--- config.mk ---
export PLATFORM = asap7
export DESIGN_NAME = uart8_txrx
export DESIGN_NICKNAME = d
export VERILOG_FILES = /design/src/rtl/uart8_txrx.sv
export SDC_FILE = /design/constraint.sdc
export NUM_CORES = 1
export LEC_CHECK = 0
export ABC_AREA = 1
export BUFFER_PORTS_ARGS = -buffer_cell BUFx4_ASAP7_75t_R
export CORE_ASPECT_RATIO = 1.75
export CORE_UTILIZATION = 30
export CORNER = BC
export DETAILED_ROUTE_END_ITERATION = 10
export MAX_ROUTING_LAYER = M5
export PLACE_DENSITY = 0.59
export SYNTH_ARGS = -nofsm -noshare
export SYNTH_HDL_FRONTEND = slang
export SYNTH_SLANG_ARGS = --single-unit
--- constraint.sdc ---
# times in ps, capacitances in fF
create_clock -name clk -period 410 [get_ports clk]
set_input_delay 82 -clock clk [delete_from_list [all_inputs] [get_ports clk]]
set_output_delay 82 -clock clk [all_outputs]
set_load 1 [all_outputs]
--- src/rtl/uart8_txrx.sv ---
// uart8_txrx: 8N1 UART with independent receiver (16x oversampled) and transmitter on one baud generator.
// Define UART8_RX_MAJORITY_EN to take each received bit as a 2-of-3 majority of neighbouring ticks.
module uart8_txrx #(
  parameter int CLOCK_RATE         = 100000000,
  parameter int BAUD_RATE          = 9600,
  parameter int RX_OVERSAMPLE_RATE = 16
) (
  input  logic       clk,
  input  logic       rstN,
  input  logic       rxEn,
  input  logic       rx,
  output logic       rxBusy,
  output logic       rxDone,
  output logic       rxErr,
  output logic [7:0] out,
  input  logic       txEn,
  input  logic       txStart,
  input  logic [7:0] in,
  output logic       txBusy,
  output logic       txDone,
  output logic       tx
);

  localparam int RX_DIV = CLOCK_RATE / (BAUD_RATE * RX_OVERSAMPLE_RATE);
  localparam int TX_DIV = CLOCK_RATE / BAUD_RATE;
  localparam int RXW    = (RX_DIV > 1) ? $clog2(RX_DIV) : 1;
  localparam int TXW    = (TX_DIV > 1) ? $clog2(TX_DIV) : 1;
  localparam logic [RXW-1:0] RX_LAST = RXW'(RX_DIV - 1);
  localparam logic [TXW-1:0] TX_LAST = TXW'(TX_DIV - 1);

`ifdef UART8_RX_MAJORITY_EN
  // Majority needs one tick past the centre, so decisions slide one tick later.
  localparam logic [3:0] START_DECIDE = 4'd8;
  localparam logic [3:0] BIT_DECIDE   = 4'd0;
`else
  localparam logic [3:0] START_DECIDE = 4'd7;
  localparam logic [3:0] BIT_DECIDE   = 4'd15;
`endif
  localparam logic [3:0] DATA_ENTRY = BIT_DECIDE + 4'd1;

  typedef enum logic [1:0] {RX_IDLE, RX_START, RX_DATA, RX_STOP} RxState;
  typedef enum logic [2:0] {TX_IDLE, TX_WAIT, TX_START, TX_DATA, TX_STOP} TxState;

  logic [RXW-1:0] rxDivCnt;
  logic [TXW-1:0] txDivCnt;
  logic           rxTick;
  logic           txTick;
  logic [1:0]     rxSync;
  logic           rxS;
  logic           rxSample;

  RxState     rxState, rxStateNext;
  logic [3:0] rxCnt, rxCntNext;
  logic [2:0] rxBit, rxBitNext;
  logic [7:0] rxShift, rxShiftNext;
  logic [7:0] outNext;
  logic       rxErrNext, rxDoneNext;
  logic       rxArmed, rxArmedNext;

  TxState     txState, txStateNext;
  logic [2:0] txBit, txBitNext;
  logic [7:0] txData, txDataNext;
  logic       txLineNext, txDoneNext;

  always_ff @(posedge clk or negedge rstN) begin
    if (!rstN) begin
      rxDivCnt <= '0;
      txDivCnt <= '0;
      rxTick   <= 1'b0;
      txTick   <= 1'b0;
      rxSync   <= 2'b00;
    end else begin
      rxTick <= 1'b0;
      txTick <= 1'b0;
      if (rxDivCnt == RX_LAST) begin
        rxDivCnt <= '0;
        rxTick   <= 1'b1;
      end else begin
        rxDivCnt <= rxDivCnt + 1'b1;
      end
      if (txDivCnt == TX_LAST) begin
        txDivCnt <= '0;
        txTick   <= 1'b1;
      end else begin
        txDivCnt <= txDivCnt + 1'b1;
      end
      rxSync <= {rxSync[0], rx};
    end
  end

  assign rxS = rxSync[1];

`ifdef UART8_RX_MAJORITY_EN
  logic [1:0] rxWin;

  always_ff @(posedge clk or negedge rstN) begin
    if (!rstN) rxWin <= 2'b00;
    else if (rxTick) rxWin <= {rxWin[0], rxS};
  end

  assign rxSample = (rxWin[1] & rxWin[0]) | ((rxWin[1] | rxWin[0]) & rxS);
`else
  assign rxSample = rxS;
`endif

  always_ff @(posedge clk or negedge rstN) begin
    if (!rstN) begin
      rxState <= RX_IDLE;
      rxCnt   <= 4'd0;
      rxBit   <= 3'd0;
      rxShift <= 8'd0;
      out     <= 8'd0;
      rxErr   <= 1'b0;
      rxDone  <= 1'b0;
      rxArmed <= 1'b0;
    end else begin
      rxState <= rxStateNext;
      rxCnt   <= rxCntNext;
      rxBit   <= rxBitNext;
      rxShift <= rxShiftNext;
      out     <= outNext;
      rxErr   <= rxErrNext;
      rxDone  <= rxDoneNext;
      rxArmed <= rxArmedNext;
    end
  end

  // A start needs a high sample first (rxArmed), so X or a stuck-low line never starts a frame.
  always_comb begin
    rxStateNext = rxState;
    rxCntNext   = rxCnt;
    rxBitNext   = rxBit;
    rxShiftNext = rxShift;
    outNext     = out;
    rxErrNext   = rxErr;
    rxDoneNext  = 1'b0;
    rxArmedNext = rxArmed;
    if (!rxEn) begin
      rxStateNext = RX_IDLE;
      rxArmedNext = 1'b0;
    end else if (rxTick) begin
      case (rxState)
        RX_IDLE: begin
          if (rxS == 1'b1) begin
            rxArmedNext = 1'b1;
          end else if (rxArmed && rxS == 1'b0) begin
            rxStateNext = RX_START;
            rxCntNext   = 4'd0;
            rxErrNext   = 1'b0;
            rxArmedNext = 1'b0;
          end
        end
        RX_START: begin
          if (rxCnt == START_DECIDE) begin
            if (rxSample == 1'b0) begin
              rxStateNext = RX_DATA;
              rxCntNext   = DATA_ENTRY;
              rxBitNext   = 3'd0;
            end else begin
              rxStateNext = RX_IDLE;
            end
          end else begin
            rxCntNext = rxCnt + 4'd1;
          end
        end
        RX_DATA: begin
          rxCntNext = rxCnt + 4'd1;
          if (rxCnt == BIT_DECIDE) begin
            rxShiftNext = {rxSample, rxShift[7:1]};
            rxBitNext   = rxBit + 3'd1;
            if (rxBit == 3'd7) rxStateNext = RX_STOP;
          end
        end
        RX_STOP: begin
          rxCntNext = rxCnt + 4'd1;
          if (rxCnt == BIT_DECIDE) begin
            outNext     = rxShift;
            rxDoneNext  = 1'b1;
            rxErrNext   = ~rxSample;
            rxStateNext = RX_IDLE;
          end
        end
        default: rxStateNext = RX_IDLE;
      endcase
    end
  end

  assign rxBusy = (rxState != RX_IDLE);

  always_ff @(posedge clk or negedge rstN) begin
    if (!rstN) begin
      txState <= TX_IDLE;
      txBit   <= 3'd0;
      txData  <= 8'd0;
      tx      <= 1'b1;
      txDone  <= 1'b0;
    end else begin
      txState <= txStateNext;
      txBit   <= txBitNext;
      txData  <= txDataNext;
      tx      <= txLineNext;
      txDone  <= txDoneNext;
    end
  end

  // txData shifts right as bits go out; a held txStart at stop end chains straight into the next start bit.
  always_comb begin
    txStateNext = txState;
    txBitNext   = txBit;
    txDataNext  = txData;
    txLineNext  = tx;
    txDoneNext  = 1'b0;
    if (!txEn) begin
      txStateNext = TX_IDLE;
      txLineNext  = 1'b1;
    end else begin
      case (txState)
        TX_IDLE: begin
          txLineNext = 1'b1;
          if (txStart) begin
            txDataNext  = in;
            txStateNext = TX_WAIT;
          end
        end
        TX_WAIT: begin
          if (txTick) begin
            txLineNext  = 1'b0;
            txStateNext = TX_START;
          end
        end
        TX_START: begin
          if (txTick) begin
            txLineNext  = txData[0];
            txDataNext  = {1'b0, txData[7:1]};
            txBitNext   = 3'd0;
            txStateNext = TX_DATA;
          end
        end
        TX_DATA: begin
          if (txTick) begin
            if (txBit == 3'd7) begin
              txLineNext  = 1'b1;
              txStateNext = TX_STOP;
            end else begin
              txLineNext = txData[0];
              txDataNext = {1'b0, txData[7:1]};
              txBitNext  = txBit + 3'd1;
            end
          end
        end
        TX_STOP: begin
          if (txTick) begin
            txDoneNext = 1'b1;
            if (txStart) begin
              txDataNext  = in;
              txLineNext  = 1'b0;
              txStateNext = TX_START;
            end else begin
              txStateNext = TX_IDLE;
            end
          end
        end
        default: begin
          txStateNext = TX_IDLE;
          txLineNext  = 1'b1;
        end
      endcase
    end
  end

  assign txBusy = (txState != TX_IDLE);

endmodule

Word-level counts from Yosys, hierarchy flattened
Index checks and enable logic that the tools add are counted.
{"block": "word_totals", "regBits": 72, "in_bits": 14, "output_inout_bits": 14, "wordCells": 150}
{"block": "classes", "add_sub_neg": 5, "n_eq_ne": 40, "muxes": 65, "bitwise": 1, "n_reduce_logical": 21}
{"operator": "$ne 3x3->1 const B", "n": 14}
{"operator": "$mux 8", "n": 5}
{"operator": "$mux 3", "n": 13}
{"operator": "$pmux 8 s4", "n": 1}
{"operator": "$reduce_and 6->1", "n": 4}
{"operator": "$mux 1", "n": 23}
{"operator": "$mux 2", "n": 10}
{"operator": "$ne 2x2->1 const B", "n": 10}
{"operator": "$mux 4", "n": 4}
{"operator": "$pmux 3 s5", "n": 1}
{"operator": "$reduce_and 5->1", "n": 3}
{"operator": "$add 14x1->14 const B", "n": 1}
{"operator": "$eq 14x14->1 const B", "n": 1}
{"operator": "$mux 14", "n": 1}
{"operator": "$pmux 3 s2", "n": 2}
{"operator": "$pmux 4 s3", "n": 1}
{"operator": "$add 10x1->10 const B", "n": 1}
{"operator": "$eq 10x10->1 const B", "n": 1}
{"operator": "$mux 10", "n": 1}
{"operator": "$eq 3x3->1 const B", "n": 3}
{"operator": "$pmux 2 s4", "n": 1}
{"operator": "$reduce_and 4->1", "n": 2}
{"operator": "$reduce_bool 2->1", "n": 4}
{"operator": "$reduce_and 7->1", "n": 1}
{"operator": "other kinds (20)", "n": 24}

Longest topological paths before layout
Gate-level depths: netlist of the first run.
{"block": "logic_depth", "depth_word": 7, "mapped_depth": 9, "ltp_nobuf": 8}

Worst setup path after synthesis of the first run
No wires, ideal clock.
{"block": "synth_path", "path_kind": "in2reg", "from": "input rxEn", "to": "register rxShift[7]", "arrival_time_ps": 206.2, "t_required_ps": 395.3, "path_slack_ps": 189.1, "stages": 8, "path_buffers": 2, "path_cell_list": "INVx1 -> NOR2x1 -> INVx1 -> OR4x1 -> BUFx3 -> BUFx4f -> NAND2x1 -> OA21x2"}
{"block": "synth_via", "elab_chain_cells": 1}
{"item": "start, declared", "line_no": "10", "text": "input logic rxEn,"}
{"item": "$reduce_and 4->1 (no source line)"}
{"item": "end signal, assigned", "line_no": "120", "text": "rxShift <= rxShiftNext;"}
{"item": "end, declared", "line_no": "55", "text": "logic [7:0] rxShift, rxShiftNext;"}
Every way passes these cells.
A chain may end at the register's enable or synchronous reset.

Final worst setup path of the first run
{"block": "layout_path", "from": "register rxState[1]", "to": "output rxBusy"}
{"block": "layout_via", "elab_chain_cells": 1}
{"item": "start, declared", "line_no": "52", "text": "RxState rxState, rxStateNext;"}
{"item": "start signal, assigned", "line_no": "117", "text": "rxState <= rxStateNext;"}
{"item": "$reduce_bool 2->1", "line_no": "188", "text": "assign rxBusy = (rxState != RX_IDLE);"}
{"item": "end, declared", "line_no": "12", "text": "output logic rxBusy,"}
Every way passes these cells.

==> results.json, run 1 <==
{
  "fmax_ghz": 3.688,
  "final_nets": 549,
  "finalHoldViolations": 0,
  "crit_type": "register to output port",
  "finalSetupViolations": 0,
  "leakage_uw": 0.03375,
  "dieArea_um2": 265.0,
  "grt-ovfl-total": 0,
  "synth_ff_type": "DFFASRHQNx1",
  "critPathCaptureType": "output port",
  "place_ws_ps": 152.9,
  "cts.sinks": 72,
  "ys_top_cells_by_area": "DFFASRHQNx1, NOR2x1, NAND2x1",
  "cts.hold.buffers_added": 0,
  "grt_pass1_wl_mm": 1.688,
  "dp.final_hpwl_um": 752.5,
  "area_growth_pct": 17.28,
  "yosysTopAreaCell": "DFFASRHQNx1",
  "syn-instance-count": 436,
  "post-cts-setup-buffer-count": 0,
  "critPathMaxStageDelay_ps": 64,
  "cts_buffers": 9,
  "placed_cell_area_um2": 69.42,
  "async_reset_ff_share_pct": 100.0,
  "grt_pass1_vias": 3828,
  "syn_area_um2": 60.58,
  "start_util_pct": 30.41,
  "worst_pin_slew_ps": 167.4,
  "yosys-top-cells-count": "DFFASRHQNx1, INVx1, NOR2x1",
  "grt_usage_pct": 6.308,
  "drt-pass1-iter-count": 3,
  "maxCapViolations": 0,
  "path_cells": "AND2x2 > INVx1 > BUFx4",
  "wl_per_cell_um": 1.441,
  "ctsLongestPathBuffers": 2,
  "drive_gt1_share_pct": 19.07,
  "antenna_cells": 0,
  "tns_ps": 0,
  "ir_drop_mv": 5.969,
  "finalClockSkew_ps": 3.540,
  "cp.arrival_ps": 189,
  "grt_max_degree": 73,
  "status": "complete, no violations",
  "r2r_slack_ps": 170,
  "ys_seq_area_share_pct": 45.05,
  "period_needed_ps": 271.2,
  "critPathBufInv": 2,
  "numPortBuffers": 27,
  "ctsResizeCount": 0,
  "drtIter0Drc": 51,
  "core.rowCount": 69,
  "gp_congestion": 0.5215,
  "wirelength_um": 977,
  "clk_pin_slew_ps": 18,
  "dieHeight_um": 20.80,
  "cts_root_buf": "BUFx4",
  "vias": 3680,
  "rsz0062_at_grt": "no",
  "power_density_nw_per_um2": 8777,
  "ys_warn_count": 1,
  "worstPathRequired_ps": 328,
  "slew_viol_final": 0,
  "yosysUniqueCellTypes": 34,
  "ys_ff_latch": 72,
  "hold_class": "register to register",
  "path_delay_family": "flip-flops",
  "synth_top_area_share_pct": 45.05,
  "die_w_um": 12.74,
  "core_um2": 199.2,
  "finalCritPeriodShare_pct": 66.14,
  "via_per_inst": 5.428,
  "syn_area_per_cell_um2": 0.1389,
  "crit_fanout": 6,
  "drc": 0,
  "num_io_pins": 28,
  "cts_htree_levels": 3,
  "clock_latency_ps": 49,
  "critPathLaunchType": "register",
  "cpMaxStageDelayCell": "DFFASRHQNx1",
  "final_area_um2": 71.05,
  "worst_slack_ps": 138.8,
  "postRouteAntennaNets": 0,
  "cts_tree": "done",
  "slew_headroom_pct": 47.70
}
[path summary, 6_finish.rpt]
path                                  from         to  depth (start not counted)
worst max-delay path            rxState[1]     rxBusy                          3
worst min-delay path             rxSync[0]  rxSync[1]                          1
worst max register to register  txState[1]  txData[7]                          7
worst min register to register   rxSync[0]  rxSync[1]                          1
max in group asynchronous             rstN   rxBit[1]                          1
min in group asynchronous             rstN  txData[0]                          1
[cell families after synthesis]
| family | after synthesis | share of synthesized area (%) |
|---|---|---|
| simple gates | 184 | 29.60 |
| buf+inv | 85 | 7.292 |
| compound gates | 81 | 14.54 |
| flops | 72 | 45.05 |
| xor+xnor | 13 | 3.442 |
| other cells | 1 | 0.07220 |
[power breakdown]
part           total [uW]  switching (uW)  leakage (uW)  internal, uW
registers             249            22.6       0.00813           226
clock network         179            98.7       0.00124          80.8
logic                 195             120        0.0244          74.9
total                 624             242        0.0338           382
[sequential cells by signal, indices dropped and copies added, names as in the netlist, 2 cells and up]
register and cells:
rxShift 8, txState 3, rxBit 3, txData 8
txDivCnt 14, rxState 2, txBit 3, rxSync 2
rxCnt 4, out 8, rxDivCnt 10
[final cells by class]
type,instances,area [um^2]
Inverter,75,3.368
Tie cell,72,3.149
Clock inverter,4,0.3353
Multi-Input combinational cell,278,28.82
Clock buffer,12,1.298
Fill cell,994,128.1
Sequential cell,72,27.29
Timing Repair Buffer,27,2.756
Tap cell,138,4.024
[metal layers]
layer / up-vias / track usage [%] / wire, um
M3: 94 / 11.46 / 575
M2: 2053 / 8.484 / 323
M1: 1494 / - / -
M7: - / - / 0
M4: 39 / 1.108 / 37
M6: 0 / - / 0
M5: 0 / 2.244 / 40
[cells in the final DEF (no fill, tap or decap), types with 13 or more instances in the layout]
| master | netlist | layout |
|---|---|---|
| AND2x2 | 13 | 13 |
| AND3x1 | 18 | 18 |
| AO21x1 | 22 | 22 |
| AOI21x1 | 18 | 18 |
| BUFx4 | 0 | 36 |
| DFFASRHQNx1 | 72 | 72 |
| INVx1 | 72 | 72 |
| NAND2x1 | 49 | 49 |
| NOR2x1 | 64 | 64 |
| OA21x2 | 13 | 13 |
| OAI21x1 | 22 | 22 |
| TIEHIx1 | 1 | 72 |
[per-stage QoR]
| step | power, uW | utilization (%) | instances | hold WS, ps |
|---|---|---|---|---|
| 2_1_floorplan | 422.3 | - | 507 | 30.83 |
| 3_3_place_gp | 450.1 | 34.85 | 662 | 32.88 |
| 3_5_place_dp | 450.5 | 34.85 | 662 | 32.35 |
| 4_1_cts | 629.0 | 35.67 | 678 | 29.14 |
| 5_1_grt | 647.1 | 35.67 | 678 | 30.23 |
| 6_report | 623.6 | 35.67 | 678 | 29.80 |
Note: power is estimated with default switching activity, not from simulation.
==> inputs of run 2 (changes only) <==
Settings changed: ABC_AREA 1 to 0, PLACE_DENSITY 0.59 to 0.6.
Clock period 410 ps to 270 ps, I/O delays scaled along.
==> run 2 against run 1 <==
  * Clock power increased by 72%
  * Largest power group unchanged
  * Final area decreased by 9.0%
  * Cell count decreased by 14%
  * Critical endpoint unchanged
  * Sequential power increased by 45%
  * Area after synthesis decreased by 11%
  * Power increased by 40%
  * Non-clock buffer count increased by 3
  * Clock skew decreased by 0.087 ps
  * Highest routed layer unchanged
  * Critical path depth decreased by 1
  * Core utilization increased by 0.79 points
  * Register-to-register slack got worse by 130 ps
==> results.json, run 2 <==
{
  "status": "complete, no violations",
  "ctsLongestPathBuffers": 2,
  "wl_per_cell_um": 1.536,
  "drt-pass1-iter-count": 3,
  "worst_pin_slew_ps": 145.1,
  "r2r_slack_ps": 38,
  "final_nets": 461,
  "synth_ff_type": "DFFASRHQNx1",
  "ys_seq_area_share_pct": 50.65,
  "via_per_inst": 5.801,
  "slew_headroom_pct": 54.66,
  "rsz0062_at_grt": "no",
  "synth_top_area_share_pct": 50.65,
  "power_density_nw_per_um2": 13500,
  "maxCapViolations": 0,
  "mostFrequentLayoutCells": "DFFASRHQNx1, TIEHIx1, INVx1, BUFx4, NAND2x1",
  "largestRegisters": "txDivCnt (14), rxDivCnt (10)",
  "cpMaxStageDelayCell": "DFFASRHQNx1",
  "hold_class": "input port to register",
  "clock_latency_ps": 47,
  "grt_pass1_wl_mm": 1.529,
  "critPathLaunchType": "register",
  "cp.arrival_ps": 179,
  "dieHeight_um": 19.73,
  "fmax_ghz": 4.287,
  "core.rowCount": 65,
  "drive_gt1_share_pct": 27.88,
  "drtIter0Drc": 79,
  "yosys-top-cells-count": "DFFASRHQNx1, INVx1, NAND2x1",
  "postRouteAntennaNets": 0,
  "crit_fanout": 9,
  "grt_max_degree": 73,
  "leakage_uw": 0.03301,
  "period_needed_ps": 233.2,
  "ys_warn_count": 1,
  "gp_congestion": 0.5376,
  "drc": 0,
  "async_reset_ff_share_pct": 100.0,
  "instances_no_fill": 582,
  "yosysTopAreaCell": "DFFASRHQNx1",
  "ctsResizeCount": 0,
  "cts_root_buf": "BUFx4",
  "dieArea_um2": 239.3,
  "largest_reg_flops": 14,
  "core_um2": 177.2,
  "syn-instance-count": 349,
  "synth_most_common_cell": "DFFASRHQNx1",
  "yosysUniqueCellTypes": 36,
  "worst_hold_slack_ps": 9.098,
  "finalClockSkew_ps": 3.452,
  "num_io_pins": 28,
  "path_cells": "NAND2x1 > BUFx4",
  "grt_usage_pct": 6.294,
  "start_util_pct": 30.41,
  "syn_area_per_cell_um2": 0.1544,
  "vias": 3376,
  "die_w_um": 12.13,
  "antenna_cells": 0,
  "area_growth_pct": 19.91,
  "ir_drop_mv": 4.881,
  "ys_ff_latch": 72,
  "cts_htree_levels": 3,
  "post-cts-setup-buffer-count": 0,
  "cts.sinks": 72,
  "critPathCaptureType": "output port",
  "grt-ovfl-total": 0,
  "finalHoldViolations": 0,
  "top_register": "txDivCnt",
  "cts_tree": "done",
  "placed_cell_area_um2": 62.68,
  "critPathMaxStageDelay_ps": 64,
  "syn_area_um2": 53.89,
  "tns_ps": 0,
  "slew_viol_final": 0,
  "finalCritPeriodShare_pct": 86.39,
  "path_delay_family": "flip-flops",
  "finalSetupViolations": 0,
  "worstPathRequired_ps": 216,
  "cts.hold.buffers_added": 0,
  "clk_pin_slew_ps": 18,
  "grt_pass1_vias": 3347,
  "cts_buffers": 9,
  "dp.final_hpwl_um": 656.1,
  "wirelength_um": 894,
  "final_area_um2": 64.62,
  "crit_type": "register to output port",
  "numPortBuffers": 27,
  "critPathBufInv": 1,
  "ys_top_cells_by_area": "DFFASRHQNx1, NAND2x1, AOI21x1",
  "dp_cells": 566
}
[run 2: area by class of cell]
cell class / count / area, um^2
clock buffer: 13 / 1.677
clock inverter: 3 / 0.2624
fill: 852 / 112.6
inverter: 40 / 1.750
multi-input combinational: 222 / 23.68
sequential: 72 / 27.29
tap: 130 / 3.791
tie: 72 / 3.149
timing repair buffer: 30 / 3.018
[run 2: cells by family (layout without fill, tap and decap cells)]
logic type | count (synthesis) | in the layout | synth area share, %
buf+inv | 54 | 86 | 5.330
xor+xnor | 16 | 16 | 4.789
flops | 72 | 72 | 50.65
simple gates | 127 | 127 | 22.73
compound gates | 79 | 79 | 16.42
other cells | 1 | 72 | 0.08117
[run 2: final timing paths]
path / start / cells after the start / end
max in group asynchronous: rstN / 1 / tx
hold / removal: rx / 1 / rxSync[0]
min in group asynchronous: rstN / 1 / txData[6]
setup / recovery: rxState[0] / 2 / rxBusy
hold reg to reg: rxSync[0] / 1 / rxSync[1]
setup reg to reg: rxCnt[0] / 5 / rxErr
[run 2: layer usage]
layer  track usage (%)  wire length, um  share of wire, %
M2               9.580              320                36
M3               10.89              502                56
M4               1.209               46               5.1
M5               1.672               24               2.7
M6                   -                0                 0
M7                   -                0                 0
[run 2: power by group]
part | switching [uW] | internal [uW] | total, uW
logic | 113 | 92.3 | 205
clock network | 146 | 161 | 307
registers | 31.8 | 328 | 360
[run 2: worst reg2reg max path, stage delays in order, from the launching register on]
cell and delay (ps):
DFFASRHQNx1 64, NOR3x1 33, AND2x2 27, AND4x1 51, OA21x2 34, NOR2x1 8
[run 2: stage by stage]
step                      util, %  setup WS (ps)  power (uW)
after floorplan                 -          61.38       535.4
after global placement      35.37          46.67       573.5
after detailed placement    35.37          42.96       574.8
after CTS                   36.46          34.66       879.8
after global routing        36.46          28.94       903.9
final                       36.46          36.75       872.2
==> inputs of run 3 (changes only) <==
Settings changed: CORE_MARGIN from default to 0.5.
==> run 3 against run 2 <==
  * Die area is 13% lower
  * Hold slack lost 0.54 ps
  * Sequential power is essentially flat
  * Flip-flop and latch count did not move
  * Largest cell class unchanged
  * Clock skew barely moved
  * Critical path type unchanged
  * Combinational power is essentially flat
  * Clock-buffer cell count stayed put
  * Power about the same
  * Sequential share of layout area decreased by 0.14 points
  * Final area increased by 0.34%
  * Critical endpoint is now txBusy
  * Fmax down 0.12%
  * Register-to-register slack about the same
==> results.json, run 3 (synthesis gave the netlist of run 2 again) <==
{
  "final_util_pct": 36.78,
  "dieHeight_um": 18.73,
  "critPathCaptureType": "output port",
  "fmax_ghz": 4.282,
  "ff_latch_area_um2": 27.29,
  "antenna_cells": 0,
  "crit_fanout": 8,
  "mostFrequentLayoutCells": "DFFASRHQNx1, TIEHIx1, INVx1, BUFx4, NAND2x1",
  "final.fill_count": 860,
  "r2r_slack_ps": 38,
  "drc": 0,
  "numPortBuffers": 27,
  "largestRegisters": "txDivCnt (14), rxDivCnt (10)",
  "finalSetupViolations": 0,
  "leakage_uw": 0.03326,
  "wl_per_cell_um": 1.525,
  "start_util_pct": 30.57,
  "worst-path-stages": 2,
  "via_per_inst": 5.843,
  "cpMaxStageDelayCell": "DFFASRHQNx1",
  "worst_slack_ps": 36.47,
  "finalClockSkew_ps": 3.496,
  "crit_type": "register to output port",
  "drtIter0Drc": 129,
  "ctsResizeCount": 0,
  "grt_pass1_vias": 3335,
  "worstHoldPathCells": 1,
  "slew_viol_final": 0,
  "cts_tree": "done",
  "clk_pin_slew_ps": 19,
  "dieArea_um2": 208.5,
  "slew_headroom_pct": 64.31,
  "rsz0062_at_grt": "no",
  "combPwrFrac_pct": 23.8,
  "wirelength_um": 892,
  "drt-pass1-iter-count": 2,
  "path_cells": "NAND3x1 > BUFx4",
  "rr_worst_depth": 5,
  "cts_root_buf": "BUFx4",
  "grt_usage_pct": 7.387,
  "grt_use_m4_pct": 1.810,
  "ir_drop_mv": 4.217,
  "dp.final_hpwl_um": 675.9,
  "status": "complete, no violations",
  "ctsLongestPathBuffers": 2,
  "power_density_nw_per_um2": 13440,
  "seqPwrFrac_pct": 41.3,
  "switching_power_uw": 292.9,
  "use_m3_pct": 12.68,
  "swShare_pct": 33.62,
  "core_um2": 176.3,
  "core.rowCount": 65,
  "final_nets": 464,
  "critPathMaxStageDelay_ps": 66,
  "finalHoldViolations": 0,
  "drive_gt1_share_pct": 28.35,
  "top_register": "txDivCnt",
  "multi_input_area_um2": 23.68,
  "grt_use_m2_pct": 11.36,
  "power_frac_clock_pct": 35.0,
  "path_delay_family": "flip-flops",
  "tns_ps": 0,
  "worstPathRequired_ps": 216,
  "largest_reg_flops": 14,
  "cts.hold.buffers_added": 0,
  "cts_buffers": 9,
  "grt_max_degree": 42,
  "clock_latency_ps": 47,
  "cts.sinks": 72,
  "post-cts-setup-buffer-count": 0,
  "postRouteAntennaNets": 0,
  "critPathBufInv": 1,
  "finalCritPeriodShare_pct": 86.49,
  "worst_hold_slack_ps": 8.553,
  "worst_pin_slew_ps": 114.2,
  "cts_htree_levels": 3,
  "grt_pass1_wl_mm": 1.533,
  "critPathLaunchType": "register",
  "num_io_pins": 28,
  "gp_congestion": 0.5395,
  "maxCapViolations": 0,
  "period_needed_ps": 233.5,
  "internal_power_uw": 578.4,
  "vias": 3418,
  "top_usage_layer": "M3",
  "die_w_um": 11.13,
  "area_growth_pct": 20.32,
  "cp.arrival_ps": 180,
  "place_ws_ps": 39.20,
  "grt-ovfl-total": 0,
  "hold_class": "input port to register",
  "total_power_uw": 871.3
}
run 3: cell type report:
type,count,area share (%)
Clock buffer,13,2.519
Clock inverter,3,0.4048
Inverter,40,2.698
Multi-Input combinational cell,222,36.52
Sequential cell,72,42.10
Tap cell,130,5.847
Tie cell,72,4.857
Timing Repair Buffer,33,5.060
run 3: worst paths after layout:
check                              endpoint       start
worst max-delay path                 txBusy  txState[1]
worst min-delay path              rxSync[0]          rx
worst max register to register        rxErr    rxCnt[0]
worst min register to register    rxSync[1]   rxSync[0]
max in group asynchronous       txDivCnt[7]        rstN
min in group asynchronous            out[3]        rstN
run 3: power by group through the flow:
stage          clock [uW]  combinational (uW)  sequential (uW)
6_report              305                 207              360
4_1_cts               309                 208              360
3_3_place_gp            0                 206              368
3_5_place_dp            0                 208              368
2_1_floorplan           0                 183              353
5_1_grt               323                 220              362
run 3: worst register-to-register path, stage delays in order (launching register included):
cell	delay, ps
DFFASRHQNx1	64
NOR3x1	33
AND2x2	27
AND4x1	51
OA21x2	36
NOR2x1	8
run 3: layer usage:
| metal | up-vias | wire length (um) | share of wire (%) |
|---|---|---|---|
| M7 | - | 0 | 0 |
| M2 | 1957 | 313 | 35 |
| M1 | 1317 | - | - |
| M3 | 123 | 509 | 57 |
| M4 | 21 | 50 | 5.6 |
| M6 | 0 | 0 | 0 |
| M5 | 0 | 19 | 2.1 |
run 3: per-stage QoR:
stage / instances / instance area, um^2
floorplan: 420 / 56.99
global placement: 569 / 62.94
detailed placement: 569 / 62.94
CTS: 585 / 64.84
global route: 585 / 64.84
finish: 585 / 64.84
